## src/rtl/rename_map_if.sv

```systemverilog
// Rename-stage port bundle: decode-side input group, dispatch-side output group,
// commit recycling, flush and free-list occupancy.
interface rename_map_if #(
  parameter int RENAME_WIDTH    = 2,
  parameter int ARCH_REGS       = 32,
  parameter int PHY_REGS        = 64,
  parameter int ARCH_ADDR_WIDTH = $clog2(ARCH_REGS),
  parameter int PHY_ADDR_WIDTH  = $clog2(PHY_REGS)
);
  logic [RENAME_WIDTH-1:0]                      in_valid;
  logic [RENAME_WIDTH-1:0]                      in_rd_we;
  logic [RENAME_WIDTH-1:0][ARCH_ADDR_WIDTH-1:0] in_rd;
  logic [RENAME_WIDTH-1:0][ARCH_ADDR_WIDTH-1:0] in_rs1;
  logic [RENAME_WIDTH-1:0][ARCH_ADDR_WIDTH-1:0] in_rs2;
  logic                                         in_ready;

  logic [RENAME_WIDTH-1:0]                      out_valid;
  logic                                         out_ready;
  logic [RENAME_WIDTH-1:0][PHY_ADDR_WIDTH-1:0]  out_prd;
  logic [RENAME_WIDTH-1:0][PHY_ADDR_WIDTH-1:0]  out_prs1;
  logic [RENAME_WIDTH-1:0][PHY_ADDR_WIDTH-1:0]  out_prs2;
  logic [RENAME_WIDTH-1:0][PHY_ADDR_WIDTH-1:0]  out_old_prd;

  logic [RENAME_WIDTH-1:0]                      cm_valid;
  logic [RENAME_WIDTH-1:0]                      cm_rd_we;
  logic [RENAME_WIDTH-1:0][ARCH_ADDR_WIDTH-1:0] cm_rd;
  logic [RENAME_WIDTH-1:0][PHY_ADDR_WIDTH-1:0]  cm_prd;
  logic [RENAME_WIDTH-1:0][PHY_ADDR_WIDTH-1:0]  cm_old_prd;

  logic                                         flush;
  logic [PHY_ADDR_WIDTH-1:0]                    free_count;

  modport master (
    output in_valid, in_rd_we, in_rd, in_rs1, in_rs2, out_ready,
    output cm_valid, cm_rd_we, cm_rd, cm_prd, cm_old_prd, flush,
    input  in_ready, out_valid, out_prd, out_prs1, out_prs2, out_old_prd, free_count
  );

  modport slave (
    input  in_valid, in_rd_we, in_rd, in_rs1, in_rs2, out_ready,
    input  cm_valid, cm_rd_we, cm_rd, cm_prd, cm_old_prd, flush,
    output in_ready, out_valid, out_prd, out_prs1, out_prs2, out_old_prd, free_count
  );
endinterface

```

## src/rtl/rename_map.sv

```systemverilog
// Superscalar register rename: speculative/committed RATs, circular free list,
// intra-group dependency bypass, commit recycling and flush recovery.
module rename_map #(
  parameter int RENAME_WIDTH    = 2,
  parameter int ARCH_REGS       = 32,
  parameter int PHY_REGS        = 64,
  parameter int ARCH_ADDR_WIDTH = $clog2(ARCH_REGS),
  parameter int PHY_ADDR_WIDTH  = $clog2(PHY_REGS)
) (
  input  logic         clk,
  input  logic         rst,
  rename_map_if.slave  rn
);
  localparam int W        = RENAME_WIDTH;
  localparam int FL_DEPTH = PHY_REGS - ARCH_REGS;
  localparam int FL_AW    = $clog2(FL_DEPTH);

  typedef logic [FL_AW:0]              ptr_t;
  typedef logic [PHY_ADDR_WIDTH-1:0]   phy_t;

  phy_t spec_rat   [ARCH_REGS];
  phy_t cm_rat     [ARCH_REGS];
  phy_t cm_rat_nxt [ARCH_REGS];
  phy_t fl_mem     [FL_DEPTH];

  ptr_t head, tail, cm_head;
  ptr_t fl_used, alloc_cnt, commit_cnt;
  ptr_t alloc_ptr [W];
  ptr_t cm_ptr    [W];

  logic [W-1:0] alloc, cm_en;
  phy_t prd [W], prs1 [W], prs2 [W], old_prd [W];
  logic accept;

  // Tail starts one full lap ahead of head so an untouched list reads as full.
  assign fl_used       = tail - head;
  assign rn.free_count = PHY_ADDR_WIDTH'(fl_used);
  assign rn.in_ready   = (fl_used >= ptr_t'(W)) && (!(|rn.out_valid) || rn.out_ready) && !rn.flush;
  assign accept        = (|rn.in_valid) && rn.in_ready;

  always_comb begin
    alloc_cnt = '0;
    for (int j = 0; j < W; j++) begin
      alloc[j]     = rn.in_valid[j] && rn.in_rd_we[j] && (rn.in_rd[j] != '0);
      alloc_ptr[j] = head + alloc_cnt;
      prd[j]       = alloc[j] ? fl_mem[alloc_ptr[j][FL_AW-1:0]] : '0;
      if (alloc[j]) alloc_cnt = alloc_cnt + ptr_t'(1);
    end
  end

  // Older slots are scanned oldest-first so the youngest matching writer wins.
  always_comb begin
    for (int j = 0; j < W; j++) begin
      prs1[j]    = (rn.in_rs1[j] == '0) ? '0 : spec_rat[rn.in_rs1[j]];
      prs2[j]    = (rn.in_rs2[j] == '0) ? '0 : spec_rat[rn.in_rs2[j]];
      old_prd[j] = spec_rat[rn.in_rd[j]];
      for (int k = 0; k < W; k++) begin
        if (k < j && alloc[k]) begin
          if (rn.in_rd[k] == rn.in_rs1[j]) prs1[j]    = prd[k];
          if (rn.in_rd[k] == rn.in_rs2[j]) prs2[j]    = prd[k];
          if (rn.in_rd[k] == rn.in_rd[j])  old_prd[j] = prd[k];
        end
      end
      if (!alloc[j]) old_prd[j] = '0;
    end
  end

  always_comb begin
    cm_rat_nxt = cm_rat;
    commit_cnt = '0;
    for (int j = 0; j < W; j++) begin
      cm_en[j]  = rn.cm_valid[j] && rn.cm_rd_we[j] && (rn.cm_rd[j] != '0);
      cm_ptr[j] = tail + commit_cnt;
      if (cm_en[j]) begin
        cm_rat_nxt[rn.cm_rd[j]] = rn.cm_prd[j];
        commit_cnt              = commit_cnt + ptr_t'(1);
      end
    end
  end

  always_ff @(posedge clk) begin
    if (rst) begin
      for (int i = 0; i < ARCH_REGS; i++) begin
        spec_rat[i] <= phy_t'(i);
        cm_rat[i]   <= phy_t'(i);
      end
      for (int i = 0; i < FL_DEPTH; i++) fl_mem[i] <= phy_t'(ARCH_REGS + i);
      head           <= '0;
      tail           <= ptr_t'(FL_DEPTH);
      cm_head        <= '0;
      rn.out_valid   <= '0;
      rn.out_prd     <= '0;
      rn.out_prs1    <= '0;
      rn.out_prs2    <= '0;
      rn.out_old_prd <= '0;
    end else begin
      cm_rat  <= cm_rat_nxt;
      tail    <= tail + commit_cnt;
      cm_head <= cm_head + commit_cnt;
      for (int j = 0; j < W; j++)
        if (cm_en[j]) fl_mem[cm_ptr[j][FL_AW-1:0]] <= rn.cm_old_prd[j];

      if (rn.flush) begin
        spec_rat     <= cm_rat_nxt;
        head         <= cm_head + commit_cnt;
        rn.out_valid <= '0;
      end else if (accept) begin
        for (int j = 0; j < W; j++)
          if (alloc[j]) spec_rat[rn.in_rd[j]] <= prd[j];
        head         <= head + alloc_cnt;
        rn.out_valid <= rn.in_valid;
        for (int j = 0; j < W; j++) begin
          rn.out_prd[j]     <= prd[j];
          rn.out_prs1[j]    <= prs1[j];
          rn.out_prs2[j]    <= prs2[j];
          rn.out_old_prd[j] <= old_prd[j];
        end
      end else if (rn.out_ready) begin
        rn.out_valid <= '0;
      end
    end
  end
endmodule
```

## src/flat_wrapper.sv

```systemverilog
// flat-port wrapper written by rule: the top's interface ports become plain ports
module rename_map_flat 
#(
  parameter int RENAME_WIDTH    = 2,
  parameter int ARCH_REGS       = 32,
  parameter int PHY_REGS        = 64,
  parameter int ARCH_ADDR_WIDTH = $clog2(ARCH_REGS),
  parameter int PHY_ADDR_WIDTH  = $clog2(PHY_REGS)
)
  (clk, rst, rn_in_valid, rn_in_rd_we, rn_in_rd, rn_in_rs1, rn_in_rs2, rn_out_ready, rn_cm_valid, rn_cm_rd_we, rn_cm_rd, rn_cm_prd, rn_cm_old_prd, rn_flush, rn_in_ready, rn_out_valid, rn_out_prd, rn_out_prs1, rn_out_prs2, rn_out_old_prd, rn_free_count);
  rename_map_if #(.RENAME_WIDTH(RENAME_WIDTH), .ARCH_REGS(ARCH_REGS), .PHY_REGS(PHY_REGS), .ARCH_ADDR_WIDTH(ARCH_ADDR_WIDTH), .PHY_ADDR_WIDTH(PHY_ADDR_WIDTH)) rn_i ();
  input  logic clk;
  input  logic rst;
  input wire logic [$bits(rn_i.in_valid)-1:0] rn_in_valid;
  input wire logic [$bits(rn_i.in_rd_we)-1:0] rn_in_rd_we;
  input wire logic [$bits(rn_i.in_rd)-1:0] rn_in_rd;
  input wire logic [$bits(rn_i.in_rs1)-1:0] rn_in_rs1;
  input wire logic [$bits(rn_i.in_rs2)-1:0] rn_in_rs2;
  input wire logic [$bits(rn_i.out_ready)-1:0] rn_out_ready;
  input wire logic [$bits(rn_i.cm_valid)-1:0] rn_cm_valid;
  input wire logic [$bits(rn_i.cm_rd_we)-1:0] rn_cm_rd_we;
  input wire logic [$bits(rn_i.cm_rd)-1:0] rn_cm_rd;
  input wire logic [$bits(rn_i.cm_prd)-1:0] rn_cm_prd;
  input wire logic [$bits(rn_i.cm_old_prd)-1:0] rn_cm_old_prd;
  input wire logic [$bits(rn_i.flush)-1:0] rn_flush;
  output wire logic [$bits(rn_i.in_ready)-1:0] rn_in_ready;
  output wire logic [$bits(rn_i.out_valid)-1:0] rn_out_valid;
  output wire logic [$bits(rn_i.out_prd)-1:0] rn_out_prd;
  output wire logic [$bits(rn_i.out_prs1)-1:0] rn_out_prs1;
  output wire logic [$bits(rn_i.out_prs2)-1:0] rn_out_prs2;
  output wire logic [$bits(rn_i.out_old_prd)-1:0] rn_out_old_prd;
  output wire logic [$bits(rn_i.free_count)-1:0] rn_free_count;
  assign rn_i.in_valid = rn_in_valid;
  assign rn_i.in_rd_we = rn_in_rd_we;
  assign rn_i.in_rd = rn_in_rd;
  assign rn_i.in_rs1 = rn_in_rs1;
  assign rn_i.in_rs2 = rn_in_rs2;
  assign rn_i.out_ready = rn_out_ready;
  assign rn_i.cm_valid = rn_cm_valid;
  assign rn_i.cm_rd_we = rn_cm_rd_we;
  assign rn_i.cm_rd = rn_cm_rd;
  assign rn_i.cm_prd = rn_cm_prd;
  assign rn_i.cm_old_prd = rn_cm_old_prd;
  assign rn_i.flush = rn_flush;
  assign rn_in_ready = rn_i.in_ready;
  assign rn_out_valid = rn_i.out_valid;
  assign rn_out_prd = rn_i.out_prd;
  assign rn_out_prs1 = rn_i.out_prs1;
  assign rn_out_prs2 = rn_i.out_prs2;
  assign rn_out_old_prd = rn_i.out_old_prd;
  assign rn_free_count = rn_i.free_count;
  rename_map #(.RENAME_WIDTH(RENAME_WIDTH), .ARCH_REGS(ARCH_REGS), .PHY_REGS(PHY_REGS), .ARCH_ADDR_WIDTH(ARCH_ADDR_WIDTH), .PHY_ADDR_WIDTH(PHY_ADDR_WIDTH)) u_core (.clk(clk), .rst(rst), .rn(rn_i));
endmodule
```

## config.mk

```make
export PLATFORM = asap7
export DESIGN_NAME = rename_map_flat
export DESIGN_NICKNAME = d
export VERILOG_FILES = /design/src/rtl/rename_map_if.sv /design/src/rtl/rename_map.sv /design/src/flat_wrapper.sv
export SDC_FILE = /design/constraint.sdc
export NUM_CORES = 2
export LEC_CHECK = 0
export BUFFER_PORTS_ARGS = -buffer_cell BUFx2_ASAP7_75t_R
export CAP_MARGIN = 20
export CORE_MARGIN = 1
export CORE_UTILIZATION = 45
export CORNER = BC
export CTS_BUF_LIST = BUFx4_ASAP7_75t_R BUFx8_ASAP7_75t_R
export DETAILED_ROUTE_END_ITERATION = 8
export SLEW_MARGIN = 0
export SYNTH_ARGS = -nofsm -noshare
export SYNTH_HDL_FRONTEND = slang
export SYNTH_SLANG_ARGS = --single-unit
```

## constraint.sdc

```tcl
# times in ps, capacitances in fF
create_clock -name clk -period 620 [get_ports clk]
set_input_delay 31 -clock clk [delete_from_list [all_inputs] [get_ports clk]]
set_output_delay 31 -clock clk [all_outputs]
set_load 1 [all_outputs]
```

Word level (Yosys, flattened, before mapping)
Memories as Yosys holds them, arrays and structs flattened. A register that Yosys moved wholly into a read port is not among the register bits.
Cells that the tools add are included.
Widths: inputs -> output; s select.
{"block": "op_classes", "n_addsub": 8, "n_lt_le_gt_ge": 13, "eq_ne": 3, "n_mux": 77, "n_bitwise": 9, "reduce_logical": 34}
{"op": "$mux 192", "count": 9}
{"op": "$bwmux 192", "count": 4}
{"op": "$mux 6", "count": 36}
{"op": "$bmux 6 s5", "count": 6}
{"op": "$demux 6 s5", "count": 4}
{"op": "$ge 6x6->1 const B", "count": 8}
{"op": "$not 5->6", "count": 8}
{"op": "$lt 6x1->1 const B", "count": 4}
{"op": "$logic_not 5->1", "count": 4}
{"op": "$mux 5", "count": 4}
{"op": "$reduce_bool 5->1", "count": 4}
{"op": "$add 6x6->6", "count": 3}
{"op": "$eq 5x5->1", "count": 3}
{"op": "$logic_and 1x1->1", "count": 15}
{"op": "$mux 1", "count": 12}
{"op": "$reduce_or 6->1", "count": 2}
{"op": "$add 5x1->5", "count": 2}
{"op": "$ge 6x2->1 const B", "count": 1}
{"op": "$reduce_or 2->1", "count": 3}
{"op": "$sub 6x6->6", "count": 1}
{"op": "$add 1x1->2 const B", "count": 2}
{"op": "$mux 2", "count": 2}
{"op": "$reduce_bool 2->1", "count": 2}
{"op": "$logic_not 1->1", "count": 2}
{"op": "other kinds (3)", "count": 3}
{"block": "word_totals", "reg_bits": 452, "mem_bits_rw": 192, "out_inout_bits": 57, "elab_cells": 221, "mem_count": 1}
{"memory": "u_core.fl_mem", "depth": 32, "word_bits": 6, "rd": 2, "rd_clocked_by_memory_dff": 1, "wr": 32, "line_no": "rename_map.sv:24", "source": "phy_t fl_mem [FL_DEPTH];"}

Depth between registers and ports, before layout
{"block": "logic_depth", "depth_word": 14, "depth_mapped": 19, "ltp_nobuf": 15}

Least setup slack after synthesis
No wires, ideal clock.
{"block": "synth_path", "path_kind": "flip-flop to flip-flop", "startpoint": "reg u_core.head[0]", "endpoint": "reg u_core.spec_rat[120] (netlist bit)", "arrival_ps": 447.2, "t_required_ps": 604.8, "path_slack_ps": 157.6, "stages_incl_launch_ff": 19, "path_buffers": 6, "period_less_slack_ps": 462.4, "cell_sequence": "DFFHQNx1 -> BUFx2 -> INVx1 -> BUFx2 -> BUFx2 -> AND2x2 -> FAx1 -> INVx1 -> MAJx2 -> MAJx2 -> FAx1 -> XOR2x2 -> XNOR2x2 -> OA31x2 -> OA21x2 -> BUFx2 -> BUFx2 -> BUFx2 -> AO31x2"}
{"block": "synth_via", "elab_cells_between_ends": 13, "classes_between": "add/sub: 2; order compare: 1; mux: 5; reduce/logical: 4; memory: 1"}
{"element": "start: declaration", "line_no": "rename_map.sv:26", "source": "ptr_t head, tail, cm_head;"}
{"element": "start signal: assignment", "line_no": "rename_map.sv:105", "source": "head <= cm_head + commit_cnt;"}
{"element": "start signal: assignment", "line_no": "rename_map.sv:110", "source": "head <= head + alloc_cnt;"}
{"element": "$sub 6x6->6", "line_no": "rename_map.sv:36", "source": "assign fl_used = tail - head;"}
{"element": "named net rn_free_count[5]", "line_no": "flat_wrapper.sv:32", "source": "output wire logic [$bits(rn_i.free_count)-1:0] rn_free_count;"}
{"element": "$ge 6x2->1", "line_no": "rename_map.sv:38", "source": "assign rn.in_ready = (fl_used >= ptr_t'(W)) && (!(|rn.out_valid) || rn.out_ready) && !rn.flush;"}
{"element": "$logic_and 1x1->1 (2 in series)", "line_no": "rename_map.sv:38"}
{"element": "named net rn_in_ready", "line_no": "flat_wrapper.sv:26", "source": "output wire logic [$bits(rn_i.in_ready)-1:0] rn_in_ready;"}
{"element": "$logic_and 1x1->1", "line_no": "rename_map.sv:39", "source": "assign accept = (|rn.in_valid) && rn.in_ready;"}
{"element": "$reduce_bool 2->1 (no source line)"}
{"element": "end signal: indexed assignment", "line_no": "rename_map.sv:84", "source": "spec_rat[i] <= phy_t'(i);"}
{"element": "end signal: assignment", "line_no": "rename_map.sv:104", "source": "spec_rat <= cm_rat_nxt;"}
{"element": "end signal: indexed assignment", "line_no": "rename_map.sv:109", "source": "if (alloc[j]) spec_rat[rn.in_rd[j]] <= prd[j];"}
{"element": "end: declaration", "line_no": "rename_map.sv:21", "source": "phy_t spec_rat [ARCH_REGS];"}
The timed path passes the listed nets, and every way through them passes these cells. The select of a mux whose other input is x is not followed.
A chain may end at the register's enable or synchronous reset.

Worst setup path in the final report
{"block": "layout_path", "startpoint": "reg u_core.head[1]", "endpoint": "reg u_core.rn.out_old_prd[7] (netlist name)"}
{"block": "layout_via", "elab_chain_len": 6}
{"element": "$sub 6x6->6", "line_no": "rename_map.sv:36"}
{"element": "$ge 6x2->1", "line_no": "rename_map.sv:38"}
{"element": "$logic_and 1x1->1 (2 in series)", "line_no": "rename_map.sv:38"}
{"element": "$logic_and 1x1->1", "line_no": "rename_map.sv:39"}
{"element": "$reduce_and 2->1 (no source line)"}
No other way between the ends.

==> run summary <==
M3 Routed Length: 15500 um
top-count cell post-synth: OA211x2
Final Max Tran Viols: 0
worst-margin pin slew: 301 ps
PnR worst setup slack: 115 ps
CTS max path bufs: 3
Core ar.: 1760 sq um
Placer Congestion: 0.676
critical path launch point type: register
M2 Resource Use GR: 37.2%
number of H-tree levels: 3
Total Routed Length: 32600 um
critical path type: register to register
number of I/O pins: 133
Seq cells post-synth: 637
routed length on M4: 5140 um
CP endpoint kind: register
CP Data Arrival Time: 579 ps
M2 Wirelength: 9250 um
number of global-route vias before repair: 60497
Nets: 6571
PD cells: 5750 nW/um^2
initial drt markers: 2881
pre-CTS setup slack: 138 ps
grt total ovfl: 0
CTS tree: done
min Tclk post-route: 505 ps
synth cell count leaders: OA211x2, NAND2x1, BUFx2, DFFHQNx1, AO21x1
antenna fix cells: 0
area leader, netlist: DFFHQNx1
synth warn: 1
Worst Skew: 6.44 ps
largest net degree at the start of global routing: 141
CTS Root Cell: BUFx8
# clock sinks: 637
Worst Hold Class: primary input to register
Total GRT Usage: 18.9%
Setup violations, final: 0
vias per cell: 10.8
clock latency on the worst-skew pair: 80 ps
syn_nets: 7049
die height: 44.1 um
busiest grt layer: M3
row cnt: 155
Fin. Hold Viols: 0
total CTS buffers: 81
FMAX: 1980 MHz
worst reg2reg path depth: 14
Final Util: 45.0%
synth top area cells: DFFHQNx1, OA211x2, NAND2x1
Synth Cell Area: 798 sq um
setup TNS: 0 ps
PostCTS Resize Cnt: 0
ys flop type: DFFHQNx1
Seq/Total Area, Yosys: 23.3%
Post-Syn Instances: 6967
placed instance count: 6778
RSZ-0062 raised after global routing: no
fill cell count: 9355
Residual DRC: 0
layout cell share with drive strength beyond 1: 31.8%
Rel. slew slack: 5.88%
DP HPWL: 22900 um
Port Buf Inserts: 132
top cell type's share of synthesized area: 23.3%
die area: 1950 sq um
M4 Use GR: 7.80%
Post-DRT Antenna Nets: 0
syn_area_per_cell: 0.115 sq um
Initial Utilization: 45.3%
TritonRoute pass-1 iters: 7
leakage power: 547 nW
final worst-path cycle share: 81.4%
Die X: 44.1 um
Hold Crit Depth: 6
Worst VDD drop: 0.00211 V
wire per inst: 4.71 um
global-route wire length before repair: 43500 um
Critical Path Fanout Max: 51
grt M3 use: 38.2%
Synth cell types: 50
max_cap viols: 0
via count: 74729
ys async rst share: 0%
Worst-path clk slew: 12 ps
CP Data Required Time: 694 ps
outcome: finished, final reports clean
final non-filler cell total: 6936
Area Growth Syn to Fin: -0.795%
[cells by family (layout without fill, tap and decap cells)]
group / Yosys count / after routing / synth area share (%)
fa+ha+maj: 9 / 9 / 0.203
buf+inv: 1356 / 937 / 10.4
xor+xnor: 38 / 38 / 0.764
flops: 637 / 637 / 23.3
compound gates: 2628 / 2628 / 39.6
simple gates: 2299 / 2299 / 25.7
[cell usage in the layout, fill, tap and decap left out, types with 121 or more instances in the layout]
master | netlist | routed
BUFx2 | 746 | 139
AND3x1 | 289 | 289
AO32x1 | 263 | 263
AO21x1 | 581 | 581
OA211x2 | 798 | 798
OA21x2 | 203 | 203
NOR2x1 | 327 | 327
OA222x2 | 121 | 121
AO221x1 | 269 | 269
NAND2x1 | 779 | 779
OR3x1 | 407 | 407
DFFHQNx1 | 637 | 634
AND2x2 | 207 | 207
OR2x2 | 160 | 160
INVx1 | 578 | 576
[worst max-delay path, stage by stage (launching register included)]
cell      delay, ps
DFFHQNx2         70
INVx1            25
FAx1             32
INVx1            13
MAJx2            22
MAJx2            21
FAx1             18
XOR2x2           33
XNOR2x2          26
OA31x2           23
OA21x2           21
BUFx3            31
OA211x2          72
OA21x2           16
OA21x2           17
[stage by stage]
stage               power, mW  hold WS (ps)  instance area, sq um
detailed placement       3.05          41.0                   768
floorplan                2.82          34.4                   798
global route             4.60          4.84                   792
CTS                      4.49         0.543                   791
global placement         3.05          41.2                   768
finish                   4.55          7.59                   792
[path summary, 6_finish.rpt]
| path | from | end | slack [ps] |
|---|---|---|---|
| setup / recovery | u_core.head[1] | u_core.rn.out_old_prd[7] | 115 |
| hold / removal | rn_out_ready | u_core.rn.out_valid[1] | 8 |
| setup reg to reg | u_core.head[1] | u_core.rn.out_old_prd[7] | 115 |
| hold reg to reg | u_core.rn.out_prs2[11] | u_core.rn.out_prs2[11] | 42 |
[area by class of cell]
cell class | instances | area [sq um] | share of cell area, %
Sequential cell | 637 | 186 | 23.5
Inverter | 579 | 25.4 | 3.21
Timing Repair Buffer | 216 | 18.4 | 2.33
Tap cell | 388 | 11.3 | 1.43
Clock buffer | 125 | 20.4 | 2.58
Clock inverter | 17 | 1.28 | 0.162
Multi-Input combinational cell | 4974 | 529 | 66.8
[report_power, final]
group | total, mW | internal [mW] | switching (mW)
Sequential | 1.69 | 1.62 | 0.0705
Clock | 1.49 | 0.848 | 0.641
Combinational | 1.37 | 0.534 | 0.836
Total | 4.55 | 3.00 | 1.55
[registers in the layout (all words and copies together) (netlist names), named ones only]
register               count
u_core.fl_mem            192
u_core.cm_rat            186
u_core.spec_rat          186
u_core.rn.out_old_prd     12
u_core.rn.out_prd         12
u_core.rn.out_prs1        12
u_core.rn.out_prs2        12
u_core.cm_head             6
u_core.head                6
u_core.tail                6
u_core.rn.out_valid        2
[layer usage]
layer  share of wire (%)  up-vias
M1                     -    24900
M2                    28    40175
M3                    47     8192
M4                    16     1358
M5                   7.9       78
M6                  0.34       26
M7                  0.35        -
[what timing repair did]
action,in CTS,in global routing
hold endpoints to repair,12,0
setup buffers,0,0
hold buffers,14,0
No activity file was read; power rests on OpenSTA's default activity.
